===== src/rtl/lightsaber_length_ctrl.sv =====
// lightsaber_length_ctrl: ramps blade length (metres + hundredths) toward commanded targets
// Ports: clk/rst (sync, active-high); cmd_valid/cmd_ready/cmd_op/cmd_int/cmd_dec command handshake;
// abort forces retract to 0.00; len_int/len_dec current length; busy/done/err/lit status.
// Define LSABER_INSTANT_RETRACT_EN to make abort zero the length in one edge instead of ramping.
module lightsaber_length_ctrl #(
  parameter int STEP = 5,
  parameter int TICK_DIV = 4,
  parameter int MAX_LEN = 399
) (
  input  logic       clk,
  input  logic       rst,
  input  logic       cmd_valid,
  output logic       cmd_ready,
  input  logic [1:0] cmd_op,
  input  logic [1:0] cmd_int,
  input  logic [6:0] cmd_dec,
  input  logic       abort,
  output logic [1:0] len_int,
  output logic [6:0] len_dec,
  output logic       busy,
  output logic       done,
  output logic       err,
  output logic       lit
);
  localparam int CW = TICK_DIV > 1 ? $clog2(TICK_DIV) : 1;
  typedef enum logic [1:0] {IDLE, EXTEND, RETRACT} state_e;
  state_e state_q;
  logic [1:0] len_int_q, tgt_int_q, cmd_int_t, req_int, ext_int, ret_int, step_int_d;
  logic [6:0] len_dec_q, tgt_dec_q, cmd_dec_t, req_dec, ext_dec, ret_dec, step_dec_d;
  logic [9:0] cur_l, tgt_l, cmd_l, req_l;
  logic [7:0] dec_sum;
  logic [CW-1:0] cnt_q;
  logic done_q, err_q, cmd_clip, up_carry, borrow, step_hit, tick;
  assign cur_l = 10'(len_int_q) * 10'd100 + 10'(len_dec_q);
  assign tgt_l = 10'(tgt_int_q) * 10'd100 + 10'(tgt_dec_q);
  assign cmd_l = 10'(cmd_int) * 10'd100 + 10'(cmd_dec);
  // targets beyond the blade's reach clip to MAX_LEN
  assign cmd_clip = cmd_l > 10'(MAX_LEN);
  assign cmd_int_t = cmd_clip ? 2'(MAX_LEN / 100) : cmd_int;
  assign cmd_dec_t = cmd_clip ? 7'(MAX_LEN % 100) : cmd_dec;
  // retract ignores the command fields and always aims at 0.00
  assign req_int = cmd_op == 2'b10 ? 2'd0 : cmd_int_t;
  assign req_dec = cmd_op == 2'b10 ? 7'd0 : cmd_dec_t;
  assign req_l = 10'(req_int) * 10'd100 + 10'(req_dec);
  // field-wise step with carry into / borrow from the integer metres
  assign dec_sum = {1'b0, len_dec_q} + 8'(STEP);
  assign up_carry = dec_sum >= 8'd100;
  assign ext_int = len_int_q + 2'(up_carry);
  assign ext_dec = up_carry ? 7'(dec_sum - 8'd100) : dec_sum[6:0];
  assign borrow = len_dec_q < 7'(STEP);
  assign ret_int = len_int_q - 2'(borrow);
  assign ret_dec = borrow ? 7'({1'b0, len_dec_q} + 8'(100 - STEP)) : len_dec_q - 7'(STEP);
  // a step that would reach or pass the target lands exactly on it
  assign step_hit = state_q == EXTEND ? cur_l + 10'(STEP) >= tgt_l : cur_l <= tgt_l + 10'(STEP);
  assign step_int_d = step_hit ? tgt_int_q : state_q == EXTEND ? ext_int : ret_int;
  assign step_dec_d = step_hit ? tgt_dec_q : state_q == EXTEND ? ext_dec : ret_dec;
  assign tick = cnt_q == CW'(TICK_DIV - 1);
  assign cmd_ready = state_q == IDLE && !abort;
  assign len_int = len_int_q;
  assign len_dec = len_dec_q;
  assign busy = state_q != IDLE;
  assign done = done_q;
  assign err = err_q;
  assign lit = cur_l != 10'd0;
  always_ff @(posedge clk) begin
    if (rst) begin
      state_q <= IDLE;
      len_int_q <= '0;
      len_dec_q <= '0;
      tgt_int_q <= '0;
      tgt_dec_q <= '0;
      cnt_q <= '0;
      done_q <= 1'b0;
      err_q <= 1'b0;
    end else begin
      done_q <= 1'b0;
      err_q <= 1'b0;
      if (abort) begin
        tgt_int_q <= '0;
        tgt_dec_q <= '0;
        cnt_q <= '0;
`ifdef LSABER_INSTANT_RETRACT_EN
        len_int_q <= '0;
        len_dec_q <= '0;
        done_q <= cur_l != 10'd0;
        state_q <= IDLE;
`else
        state_q <= cur_l != 10'd0 ? RETRACT : IDLE;
`endif
      end else if (state_q == IDLE) begin
        if (cmd_valid && cmd_op != 2'b00) begin
          if (cmd_op != 2'b10 && cmd_dec > 7'd99) begin
            err_q <= 1'b1;
          end else if (cmd_op == 2'b11) begin
            len_int_q <= cmd_int_t;
            len_dec_q <= cmd_dec_t;
            done_q <= 1'b1;
          end else begin
            tgt_int_q <= req_int;
            tgt_dec_q <= req_dec;
            cnt_q <= '0;
            done_q <= req_l == cur_l;
            state_q <= req_l > cur_l ? EXTEND : req_l < cur_l ? RETRACT : IDLE;
          end
        end
      end else if (tick) begin
        len_int_q <= step_int_d;
        len_dec_q <= step_dec_d;
        cnt_q <= '0;
        if (step_hit) begin
          done_q <= 1'b1;
          state_q <= IDLE;
        end
      end else begin
        cnt_q <= cnt_q + CW'(1);
      end
    end
  end
endmodule

===== config.mk =====
export PLATFORM = ihp-sg13g2
export DESIGN_NAME = lightsaber_length_ctrl
export DESIGN_NICKNAME = d
export VERILOG_FILES = /design/src/rtl/lightsaber_length_ctrl.sv
export SDC_FILE = /design/constraint.sdc
export NUM_CORES = 1
export LEC_CHECK = 0
export BUFFER_PORTS_ARGS = -buffer_cell sg13g2_buf_1
export CORE_MARGIN = 20
export CORE_UTILIZATION = 40
export CTS_BUF_LIST = sg13g2_buf_16
export DETAILED_ROUTE_END_ITERATION = 16
export SLEW_MARGIN = 20
export SYNTH_ARGS = -nofsm -noshare
export SYNTH_HDL_FRONTEND = slang
export SYNTH_SLANG_ARGS = --single-unit

===== constraint.sdc =====
create_clock -name clk -period 5.61 [get_ports clk]
set_clock_uncertainty 0.05 [all_clocks]
set_input_delay 0.2805 -clock clk [delete_from_list [all_inputs] [get_ports clk]]
set_output_delay 0.2805 -clock clk [all_outputs]
set_load 0.02 [all_outputs]

Word-level counts from Yosys, hierarchy flattened:

Index checks and enable logic that the tools add are counted.

* register bits after elaboration: 24
* bits in latches: 0
* RAM bits: 0
* ROM bits: 0
* input port bits: 15
* word-level logic and storage cells: 111
* memories kept: 0

* add/sub/neg operators: 13
* multiply operators: 4
* divide/modulo/power cells: 0
* order comparisons: 8
* equal/unequal tests: 13
* shift-type cells: 0
* muxes and demuxes: 43
* bitwise logic cells: 5
* reduce and logical (&&, ||, !) cells: 17

Operator list (count)
* 2-to-1 mux 7 bit: 11
* 2-to-1 mux 2 bit: 24
* adder 9 x 7 -> 10 bit: 4
* multiplier 2 x 5 -> 7 bit, second input constant: 4
* adder 10 x 3 -> 10 bit, second input constant: 2
* equality test 10 bit: 1
* >= comparator 10 bit: 1
* > comparator 10 bit: 1
* > comparator 10 x 9 -> 1 bit, second input constant: 1
* less-or-equal comparator 10 bit: 1
* less-than comparator 10 bit: 1
* AND reduction 5 bit: 2
* nonzero test 10 bit: 1
* adder 7 x 3 -> 8 bit, second input constant: 1
* >= comparator 8 x 7 -> 1 bit, second input constant: 1
* 2-to-1 mux 1 bit: 8
* adder 7 bit, second input constant: 1
* > comparator 7 bit, second input constant: 1
* less-than comparator 7 x 3 -> 1 bit, second input constant: 1
* subtractor 7 x 3 -> 7 bit, second input constant: 1
* subtractor 7 bit, second input constant: 1
* equality test 2 bit, second input constant: 3
* inequality test 2 bit, second input constant: 3
* inequality test 3 bit, second input constant: 2
* other kinds (16): 26

Longest topological paths before layout:

Gate-level depths: netlist of run 1.

* depth after elaboration: 15
* gate-level depth with buffers: 15
* gate-level depth less buffers: 11

Worst setup path before layout of run 1:

Ideal clock, no wire load.

* path type: register -> register
* from: register len_int_q[1], in the netlist len_int[1]
* to: register len_dec_q[6], in the netlist len_dec[6]
* setup time: 0.138 ns
* data arrival time: 1.890 ns
* slack: 3.532 ns
* stages on the path, launching flop included: 14
* buffers on the path: 2
* period minus slack after synthesis: 2.078 ns
* path through: dfrbpq_1 buf_8 xor2_1 xor2_1 or3_1 o21ai_1 a221oi_1 o21ai_1 a221oi_1 o21ai_1 and3_1 buf_8 mux2_1 a221oi_1

* word-level cells in the longest chain between the ends: 8

Ends and longest elaborated chain
* start, declared: RTL line 28 `logic [1:0] len_int_q, tgt_int_q, cmd_int_t, req_int, ext_int, ret_int, step_int_d;`
* start signal, assigned: RTL line 95 `len_int_q <= cmd_int_t;`
* start signal, assigned: RTL line 107 `len_int_q <= step_int_d;`
* multiplier 2 x 5 -> 7 bit (*): RTL line 34 `assign cur_l = 10'(len_int_q) * 10'd100 + 10'(len_dec_q);`
* adder 9 x 7 -> 10 bit (*): RTL line 34
* adder 10 x 3 -> 10 bit: RTL line 54 `assign step_hit = state_q == EXTEND ? cur_l + 10'(STEP) >= tgt_l : cur_l <= tgt_l + 10'(STEP);`
* >= comparator 10 bit: RTL line 54
* 2-to-1 mux 1 bit (*): RTL line 54
* 2-to-1 mux 7 bit (*): RTL line 56 `assign step_dec_d = step_hit ? tgt_dec_q : state_q == EXTEND ? ext_dec : ret_dec;`
* 2-to-1 mux 7 bit (*): RTL line 106 `end else if (tick) begin`
* 2-to-1 mux 7 bit (*): RTL line 90 `end else if (state_q == IDLE) begin`
* end signal, assigned: RTL line 96 `len_dec_q <= cmd_dec_t;`
* end signal, assigned: RTL line 108 `len_dec_q <= step_dec_d;`
* end, declared: RTL line 29 `logic [6:0] len_dec_q, tgt_dec_q, cmd_dec_t, req_dec, ext_dec, ret_dec, step_dec_d;`

Mark *: on every way between the ends. The rest lies on a longest branch, timed or not. The select of a mux whose other input is x is not followed.
A chain may end at the register's enable or synchronous reset.

Final worst setup path of run 1:

* from: register len_dec_q[2], in the netlist len_dec[2]
* to: register len_dec_q[6], in the netlist len_dec[6]

* word-level cells in the longest chain between the ends: 7

Ends and longest elaborated chain (RTL line)
* adder 9 x 7 -> 10 bit / adder 7 x 3 -> 8 bit (equally long branches): 34, 46
* adder 10 x 3 -> 10 bit (tied with other cells): 54
* >= comparator 10 bit / 2-to-1 mux 7 bit (equally long branches): 54, 49
* 2-to-1 mux 1 bit / 2-to-1 mux 7 bit (equally long branches): 54, 56
* 2-to-1 mux 7 bit (*): 56
* 2-to-1 mux 7 bit (*): 106
* 2-to-1 mux 7 bit (*): 90

Marked as above.

==> results of run 1 <==
[registers in the layout, summed over array words and instances, names as in the netlist]
| name | count |
|---|---|
| len_dec | 7 |
| len_int | 2 |
| tgt_int_q | 2 |
| tgt_dec_q | 7 |
| done | 1 |
| state_q | 2 |
| err | 1 |
| cnt_q | 2 |
[worst reg2reg max path, delay by kind of cell, from the launching register on]
family                    cells  stage delay [ns]
AOI/OAI and AO/OA             6             0.75
DFF                           1             0.21
xor gates and xnor gates      1             0.17
buffers and inverters         5             0.87
and+or+nand+nor               3             0.45
muxes                         1             0.22
[per-layer routing]
metal / GRT usage / routed length [µm] / share of wire / up-vias
Metal1: - / - / - / 2102
Metal4: 0.001615 / 899 / 0.059 / 2
Metal2: 0.1821 / 7519 / 0.50 / 1907
Metal3: 0.1127 / 6760 / 0.45 / 177
Metal5: 0 / 9 / 0.00059 / -
[synth_stat cells (13+ instances only)]
master    number  area share
nand2_1       56       0.063
inv_1         24       0.020
mux2_1        13       0.036
nor3_1        27       0.038
buf_1         46       0.051
xnor2_1       22       0.049
nor2_1        63       0.070
a22oi_1       15       0.025
nand3_1       29       0.041
o21ai_1       61       0.085
a21oi_1       70       0.098
nand2b_1      16       0.022
dfrbpq_1      24        0.18
[cell families (layout without fill, tap and decap cells)]
kind of cell           count (synthesis)  in the layout  share of synthesized area
other                                  1             24                   0.001118
AO/OA/AOI/OAI                        167            167                     0.2518
multiplexers                          13             13                    0.03634
buffers and inverters                 84            103                     0.1001
flip-flops                            24             24                     0.1811
AND/OR/NAND/NOR                      263            263                     0.3536
XOR/XNOR                              34             34                    0.07603
[worst max path at each step]
stage	start	to	depth (start not counted)
after floorplan	len_int[1]$_SDFFE_PP0P_	len_dec[6]$_SDFFE_PP0P_	13
after global placement	len_dec[2]$_SDFFE_PP0P_	len_dec[6]$_SDFFE_PP0P_	16
after detailed placement	len_dec[2]$_SDFFE_PP0P_	len_dec[6]$_SDFFE_PP0P_	16
after CTS	len_dec[2]$_SDFFE_PP0P_	len_dec[6]$_SDFFE_PP0P_	16
after global routing	len_dec[2]$_SDFFE_PP0P_	len_dec[6]$_SDFFE_PP0P_	16
final	len_dec[2]$_SDFFE_PP0P_	len_dec[6]$_SDFFE_PP0P_	16
[stage by stage]
step           setup slack (ns)  power (W)
2_1_floorplan             3.532  0.0003445
3_3_place_gp              2.956  0.0003696
3_5_place_dp              2.834  0.0003721
4_1_cts                   2.789  0.0005568
5_1_grt                   2.514  0.0005780
6_report                  2.750  0.0005551
[power by group]
part           internal (W)  switching (W)
Clock              0.000130      0.0000515
Combinational     0.0000486      0.0000831
Sequential         0.000238     0.00000352
[area by class of cell]
cell class                 count  share of cell area
multi-input combinational    477              0.6749
sequential                    24              0.1703
timing repair buffer          74             0.07779
clock buffer                   5             0.03285
tie                           24             0.02523
inverter                      24             0.01892
[cell usage in the layout, fill, tap and decap left out, types with 12 or more instances in the layout]
cell type,count
a21oi_1,70
xnor2_1,22
nor3_1,27
nand2b_1,16
and2_1,12
nand3_1,29
a21o_1,12
buf_1,74
nand2_1,56
inv_1,24
dfrbpq_1,24
nor2_1,63
o21ai_1,61
a22oi_1,15
xor2_1,12
mux2_1,13
tiehi,24
==> flow_summary.toml, run 1 <==
[outcome]
status = "complete, no violations"

[logic_synthesis]
synth_area_um2 = 6492
yosys_warnings = 1
ys_types = 30
syn_inst = 586
syn_area_per_cell_um2 = 11.08
synth-seq-cells = 24
synth_ff_type = "dfrbpq_1"
yosysSeqAreaShare = 0.1811

[setup_path]
worst-r2r-cell-count = 16
arrival_ns = 2.81
worstSetupStartpointType = "flop"
rr_startpoint = "len_dec[2]$_SDFFE_PP0P_"
reg2reg_to = "len_dec[6]$_SDFFE_PP0P_"
crit_type = "flop to flop"
cpMaxStageDelayCell = "buf_1"
ff2ff_setup_slack_ns = 2.75
end_kind = "flop"
worstPathRequired_ns = 5.56
path_max_fanout = 8
cpLargestDelayFamily = "buffers and inverters"
slowest_delay_ns = 0.23
crit_chain = "buf_1 -> buf_1 -> buf_1 -> xor2_1 -> buf_1 -> nor2_1 -> o21ai_1 -> and2_1 -> a221oi_1 -> o21ai_1 -> a221oi_1 -> o21ai_1 -> and3_1 -> buf_1 -> mux2_1 -> a221oi_1"
cp_common_cell = "buf_1"
worst-path-buf-inv = 5

[grt]
grt_pass1_wl_um = 24100
antenna_found_initial = 0
gr-total-overflow = 0
grtUsageTotal = 0.07202
grt_pass1_vias = 3959
grt_max_degree = 9

[die]
rows = 32
start_util = 0.4219
io_pins = 29
die_area_um2 = 28020
dieHeight_um = 167.4
die_w_um = 167.4
taps = 0
core-area_um2 = 15390

[sta]
tightest_slew_ns = 0.3906
hold_ws_ns = 0.2519
post-route-period-util = 0.5098
finalCriticalPeriod_ns = 2.860
tns_ns = 0
hold_viol = 0
setup_viol = 0
finalMaxSlewViolations = 0
maxSlewHeadroom = 0.8442
drv_fanout = 0
rsz0062_at_grt = "no"
max_freq_ghz = 0.3497

[power]
p_per_area_nw_per_um2 = 80.41
leakagePower_nw = 546.3
max-vdd-ir-drop_v = 0.006875

[finish]
area_growth_pct = 6.344
fill_cells = 1008
postLayoutCoreUtil = 0.4487
insertedDiodeCount = 0
fin_area_um2 = 6904
multi_input_area_um2 = 4659
final_nets = 645
seq_area_um2 = 1176
drive_gt1_frac = 0.009554
stdcell_count = 628

[clocking]
cts_tree = "done"
clk_pin_slew_ns = 0.02
cts-hold-fix-buffers = 0
htreeDepth = 2
cts_setup_buffers = 0
cts_sinks = 24
clock_tree.root_cell = "buf_16"
clk_latency_ns = 0.13
cts_resized = 0
tritoncts.num_buffers = 5
cts_max_path_buffers = 2

[worst_hold_path]
hp-class = "flop to flop"
hold_end = "tgt_dec_q[3]$_SDFFE_PP0P_"
hold_depth = 2
worstHoldStart = "tgt_dec_q[3]$_SDFFE_PP0P_"

[drt]
via_per_inst = 6.669
postRouteAntennaNets = 0
totalWireLength_um = 15190
drt_iter0_markers = 324
post-route-drc-count = 0
vias = 4188
dr.pass1.iters = 4
wire_per_inst_um = 24.18

[placed_design]
gp_congestion = 0.5123
io_buffers = 28
place_hpwl_um = 12380
place_area_um2 = 6677
dp_cells = 623

[flow_run]
maxCapViolCount = 0
Note: power is estimated with default switching activity, not from simulation.
==> run 2, diff against run 1 <==
- clock period: 5.61 -> 2.6 ns (I/O delays scaled with it)
==> run 2 against run 1 <==
Against the previous run:
- setup slack got worse by 2.6 ns
- combinational power rose by 120%
- sequential share of layout area fell by 0.28 points
- critical endpoint is now state_q[1]$_SDFFE_PP0P_
- wire length rose by 1.6%
- maximum frequency rose by 18%
==> flow_summary.toml, run 2 (synthesis results as in run 1) <==
[outcome]
status = "complete, no violations"

[worst_hold_path]
hp-class = "input port to flop"
worstHoldStart = "cmd_valid"
hold_depth = 3
hold_end = "err$_SDFF_PP0_"

[sta]
hold_viol = 0
rsz0062_at_grt = "no"
post-route-period-util = 0.9308
finalCriticalPeriod_ns = 2.420
setup_viol = 0
drv_fanout = 0
tightest_slew_ns = 0.3367
maxSlewHeadroom = 0.8657
tns_ns = 0
max_freq_ghz = 0.4132
finalMaxSlewViolations = 0

[setup_path]
crit_type = "flop to flop"
ff2ff_setup_slack_ns = 0.18
arrival_ns = 2.37
worstSetupStartpointType = "flop"
worstPathRequired_ns = 2.55
reg2reg_to = "state_q[1]$_SDFFE_PP0P_"
worst-r2r-cell-count = 14
end_kind = "flop"
path_max_fanout = 8
rr_startpoint = "tgt_dec_q[2]$_SDFFE_PP0P_"

[finish]
fill_cells = 1011
area_growth_pct = 8.133
stdcell_count = 642
final_cell_mix = "83 x buf_1, 69 x a21oi_1, 63 x nor2_1, 61 x o21ai_1, 56 x nand2_1"
fin_area_um2 = 7020
layout_commonest_cell = "buf_1"
insertedDiodeCount = 0
final_nets = 659
drive_gt1_frac = 0.02025

[die]
io_pins = 29
core-area_um2 = 15390
rows = 32
start_util = 0.4219
taps = 0
die_w_um = 167.4
die_area_um2 = 28020
dieHeight_um = 167.4

[drt]
vias = 4190
drt_iter0_markers = 332
totalWireLength_um = 15430
post-route-drc-count = 0
via_per_inst = 6.526
dr.pass1.iters = 5
wire_per_inst_um = 24.04
postRouteAntennaNets = 0

[flow_run]
maxCapViolCount = 0

[placed_design]
io_buffers = 28
place_hpwl_um = 12850
dp_cells = 633
place_area_um2 = 6757
gp_congestion = 0.5152

[grt]
gr-total-overflow = 0
grtUsageTotal = 0.07339
grt_max_degree = 9
grt_pass1_vias = 3993
grt_pass1_wl_um = 24470
antenna_found_initial = 0

[clocking]
cts-hold-fix-buffers = 0
clk_latency_ns = 0.13
cts_tree = "done"
clock_tree.root_cell = "buf_16"
htreeDepth = 2
clk_pin_slew_ns = 0.02
tritoncts.num_buffers = 5
cts_max_path_buffers = 2
cts_sinks = 24

[power]
power_w = 0.001205
p_per_area_nw_per_um2 = 171.6
max-vdd-ir-drop_v = 0.001393
leakagePower_nw = 540.1
==> run 2: changes by cell type in the layout (fill, tap and decap cells not counted) <==
cell	change
a21oi_1	-1
a21oi_2	+1
and3_1	-1
and3_2	+1
buf_1	+9
buf_2	+5
==> run 2: worst max-delay path by stage <==
stage / slack, ns / start / to / cells past startpoint
after global routing: 0.003 / tgt_dec_q[2]$_SDFFE_PP0P_ / state_q[0]$_SDFFE_PP0P_ / 15
after detailed placement: 0.11 / tgt_dec_q[2]$_SDFFE_PP0P_ / len_dec[6]$_SDFFE_PP0P_ / 13
final: 0.18 / tgt_dec_q[2]$_SDFFE_PP0P_ / state_q[1]$_SDFFE_PP0P_ / 14
after CTS: 0.1 / tgt_dec_q[2]$_SDFFE_PP0P_ / len_dec[6]$_SDFFE_PP0P_ / 13
after floorplan: 0.52 / len_int[1]$_SDFFE_PP0P_ / len_dec[6]$_SDFFE_PP0P_ / 13
after global placement: 0.18 / tgt_dec_q[2]$_SDFFE_PP0P_ / len_dec[6]$_SDFFE_PP0P_ / 13
==> run 2: per-layer routing <==
layer   global-route usage  share of wire  vias to the layer above  routed length (µm)
Metal5                   0              0                        -                   0
Metal2              0.1876           0.50                     1894                7754
Metal1                   -              -                     2126                   -
Metal4            0.001130          0.056                        0                 869
Metal3              0.1137           0.44                      170                6809
==> run 2: area by class of cell <==
cell class | instances | area, µm² | share of cell area
tie cells | 24 | 174.2 | 0.02481
inverters | 24 | 130.6 | 0.01861
repair buffers | 88 | 647.7 | 0.09227
clock buffers | 5 | 226.8 | 0.03231
flip-flops and latches | 24 | 1176 | 0.1675
multi-input cells | 477 | 4665 | 0.6645
==> run 2: power by group <==
part	internal (W)	switching (W)	total, W
Sequential	0.000514	0.00000777	0.000522
Clock	0.000280	0.000111	0.000391
Combinational	0.000109	0.000183	0.000292
==> run 2: worst max-delay path: stages (launching register included) <==
cell and delay [ns]:
dfrbpq_1 0.23, inv_1 0.14, o21ai_1 0.08, a221oi_1 0.20, xor2_1 0.26, buf_1 0.20
nor2_1 0.06, a21o_1 0.11, a221oi_1 0.20, o21ai_1 0.16, and3_1 0.13, buf_2 0.15
buf_1 0.10, a21o_1 0.12, o21ai_1 0.09
==> run 2: repair_timing <==
action,in CTS,in global routing
endpoints found under the setup margin,0,10
gates resized for setup,0,3
setup buffers,0,4
==> run 2: per-stage QoR <==
step	util	worst slack [ns]	hold slack, ns
6_report	0.4563	0.1798	0.1425
4_1_cts	0.4539	0.09840	0.1269
5_1_grt	0.4563	0.002997	0.1365
3_3_place_gp	0.4392	0.1780	0.2617
2_1_floorplan	-	0.5215	0.1903
3_5_place_dp	0.4392	0.1117	0.2727
==> run 3, diff against run 2 <==
- CORE_ASPECT_RATIO: not set -> 0.6
- CORE_UTILIZATION: 40 -> 57
- PLACE_DENSITY: not set -> 0.79
==> run 3 against run 2 <==
Against the previous run:
- maximum frequency shrank 4.0%
- sequential power is essentially flat
- global-route usage grew 2.6 points
- combinational power grew 3%
- setup slack lost 0.10 ns
- critical path depth is the same
==> flow_summary.toml, run 3 (synthesis results as in run 1) <==
[power]
swShare = 0.2579
power_frac_clock = 0.326
max-vdd-ir-drop_v = 0.003651
p_int_w = 0.0009072
pwr-share-seq = 0.427
switchingPower_w = 0.0003154
leakagePower_nw = 261.9
power_frac_comb = 0.247
p_per_area_nw_per_um2 = 171.6

[finish]
final_nets = 675
final_cell_mix = "100 x buf_1, 70 x a21oi_1, 63 x nor2_1, 61 x o21ai_1, 56 x nand2_1"
layout_commonest_cell = "buf_1"
stdcell_count = 658
insertedDiodeCount = 0
fin_area_um2 = 7129
area_growth_pct = 9.810
drive_gt1_frac = 0.01672

[clocking]
cts_sinks = 24
clk_pin_slew_ns = 0.02
cts-hold-fix-buffers = 0
cts_tree = "done"
clk_latency_ns = 0.14
tritoncts.num_buffers = 5
htreeDepth = 2
cts_max_path_buffers = 2
clock_tree.root_cell = "buf_16"

[sta]
maxSlewHeadroom = 0.8735
drv_fanout = 0
finalCriticalPeriod_ns = 2.522
setup_viol = 0
post-route-period-util = 0.9701
tightest_slew_ns = 0.3172
finalMaxSlewViolations = 0
max_freq_ghz = 0.3965
hold_ws_ns = 0.1407
hold_viol = 0

[setup_path]
end_kind = "flop"
worstSetupStartpointType = "flop"
path_max_fanout = 8
worstPathRequired_ns = 2.55
crit_type = "flop to flop"
arrival_ns = 2.48

[die]
start_util = 0.5957
rows = 21
die_w_um = 177.8
io_pins = 29
die_area_um2 = 21810
taps = 0
core-area_um2 = 10900
dieHeight_um = 122.7

[drt]
top_layer_used = "Metal5"
wire_per_inst_um = 25.45
postRouteAntennaNets = 0
via_per_inst = 6.669
post-route-drc-count = 0
drt_iter0_markers = 306
vias = 4388
route.metal4.wl_um = 1279
wirelength_metal2_um = 7246
wl_metal3_um = 8198
dr.pass1.iters = 4
totalWireLength_um = 16750

[grt]
grt_pass1_vias = 4124
grtUsageTotal = 0.09920
grt_pass1_wl_um = 25720
antenna_found_initial = 0
gr-total-overflow = 0
grt_max_degree = 9

[placed_design]
dp_cells = 639
place_hpwl_um = 13330
place_area_um2 = 6797
io_buffers = 28
gp_congestion = 0.5152

[worst_hold_path]
hp-class = "input port to flop"

[flow_run]
maxCapViolCount = 0

[outcome]
status = "complete, no violations"
run 3: what timing repair did:
item,in CTS,in global routing
resized for setup,0,3
setup buffers,0,14
setup endpoints to repair,0,6
run 3: worst paths after layout:
check                                             start                 endpoint  slack, ns  cells past startpoint
worst max register to register  len_int[1]$_SDFFE_PP0P_  len_int[1]$_SDFFE_PP0P_       0.08                     14
worst max-delay path            len_int[1]$_SDFFE_PP0P_  len_int[1]$_SDFFE_PP0P_       0.08                     14
worst min-delay path                          cmd_valid           err$_SDFF_PP0_       0.14                      3
worst min register to register    cnt_q[0]$_SDFFE_PP0P_    cnt_q[0]$_SDFFE_PP0P_       0.28                      2
run 3: cell type report:
type,count,area (µm²)
Clock buffer,5,226.8
Fill cell,614,3769
Inverter,24,130.6
Multi-Input combinational cell,477,4659
Sequential cell,24,1176
Tie cell,24,174.2
Timing Repair Buffer,104,762.0
run 3: critical path: stages (launching register included):
cell      delay, ns
dfrbpq_1       0.24
buf_2          0.15
buf_1          0.14
nand3_1        0.09
a21oi_1        0.11
xnor2_1        0.22
a21o_1         0.18
or2_1          0.13
or2_1          0.10
nand4_1        0.12
o21ai_1        0.18
and3_2         0.24
buf_1          0.17
mux2_1         0.20
o21ai_1        0.09
run 3: power groups by stage:
stage / clock (W) / combinational [W] / sequential (W)
6_report: 0.000398 / 0.000302 / 0.000523
5_1_grt: 0.000416 / 0.000327 / 0.000524
4_1_cts: 0.000402 / 0.000283 / 0.000523
3_5_place_dp: 0 / 0.000280 / 0.000526
3_3_place_gp: 0 / 0.000273 / 0.000526
2_1_floorplan: 0 / 0.000220 / 0.000523
run 3: per-layer routing:
layer,GRT usage,up-vias
Metal5,0,-
Metal4,0.003059,3
Metal3,0.1799,245
Metal2,0.2172,1979
Metal1,-,2161
run 3: per-stage QoR:
step | util | total power (W) | setup TNS (ns) | worst slack (ns)
floorplan | - | 0.0007433 | 0 | 0.5215
global placement | 0.6237 | 0.0007985 | 0 | 0.2240
detailed placement | 0.6237 | 0.0008068 | 0 | 0.09104
CTS | 0.6445 | 0.001208 | 0 | 0.08182
global route | 0.6542 | 0.001267 | -0.007834 | -0.007834
finish | 0.6542 | 0.001223 | 0 | 0.07786
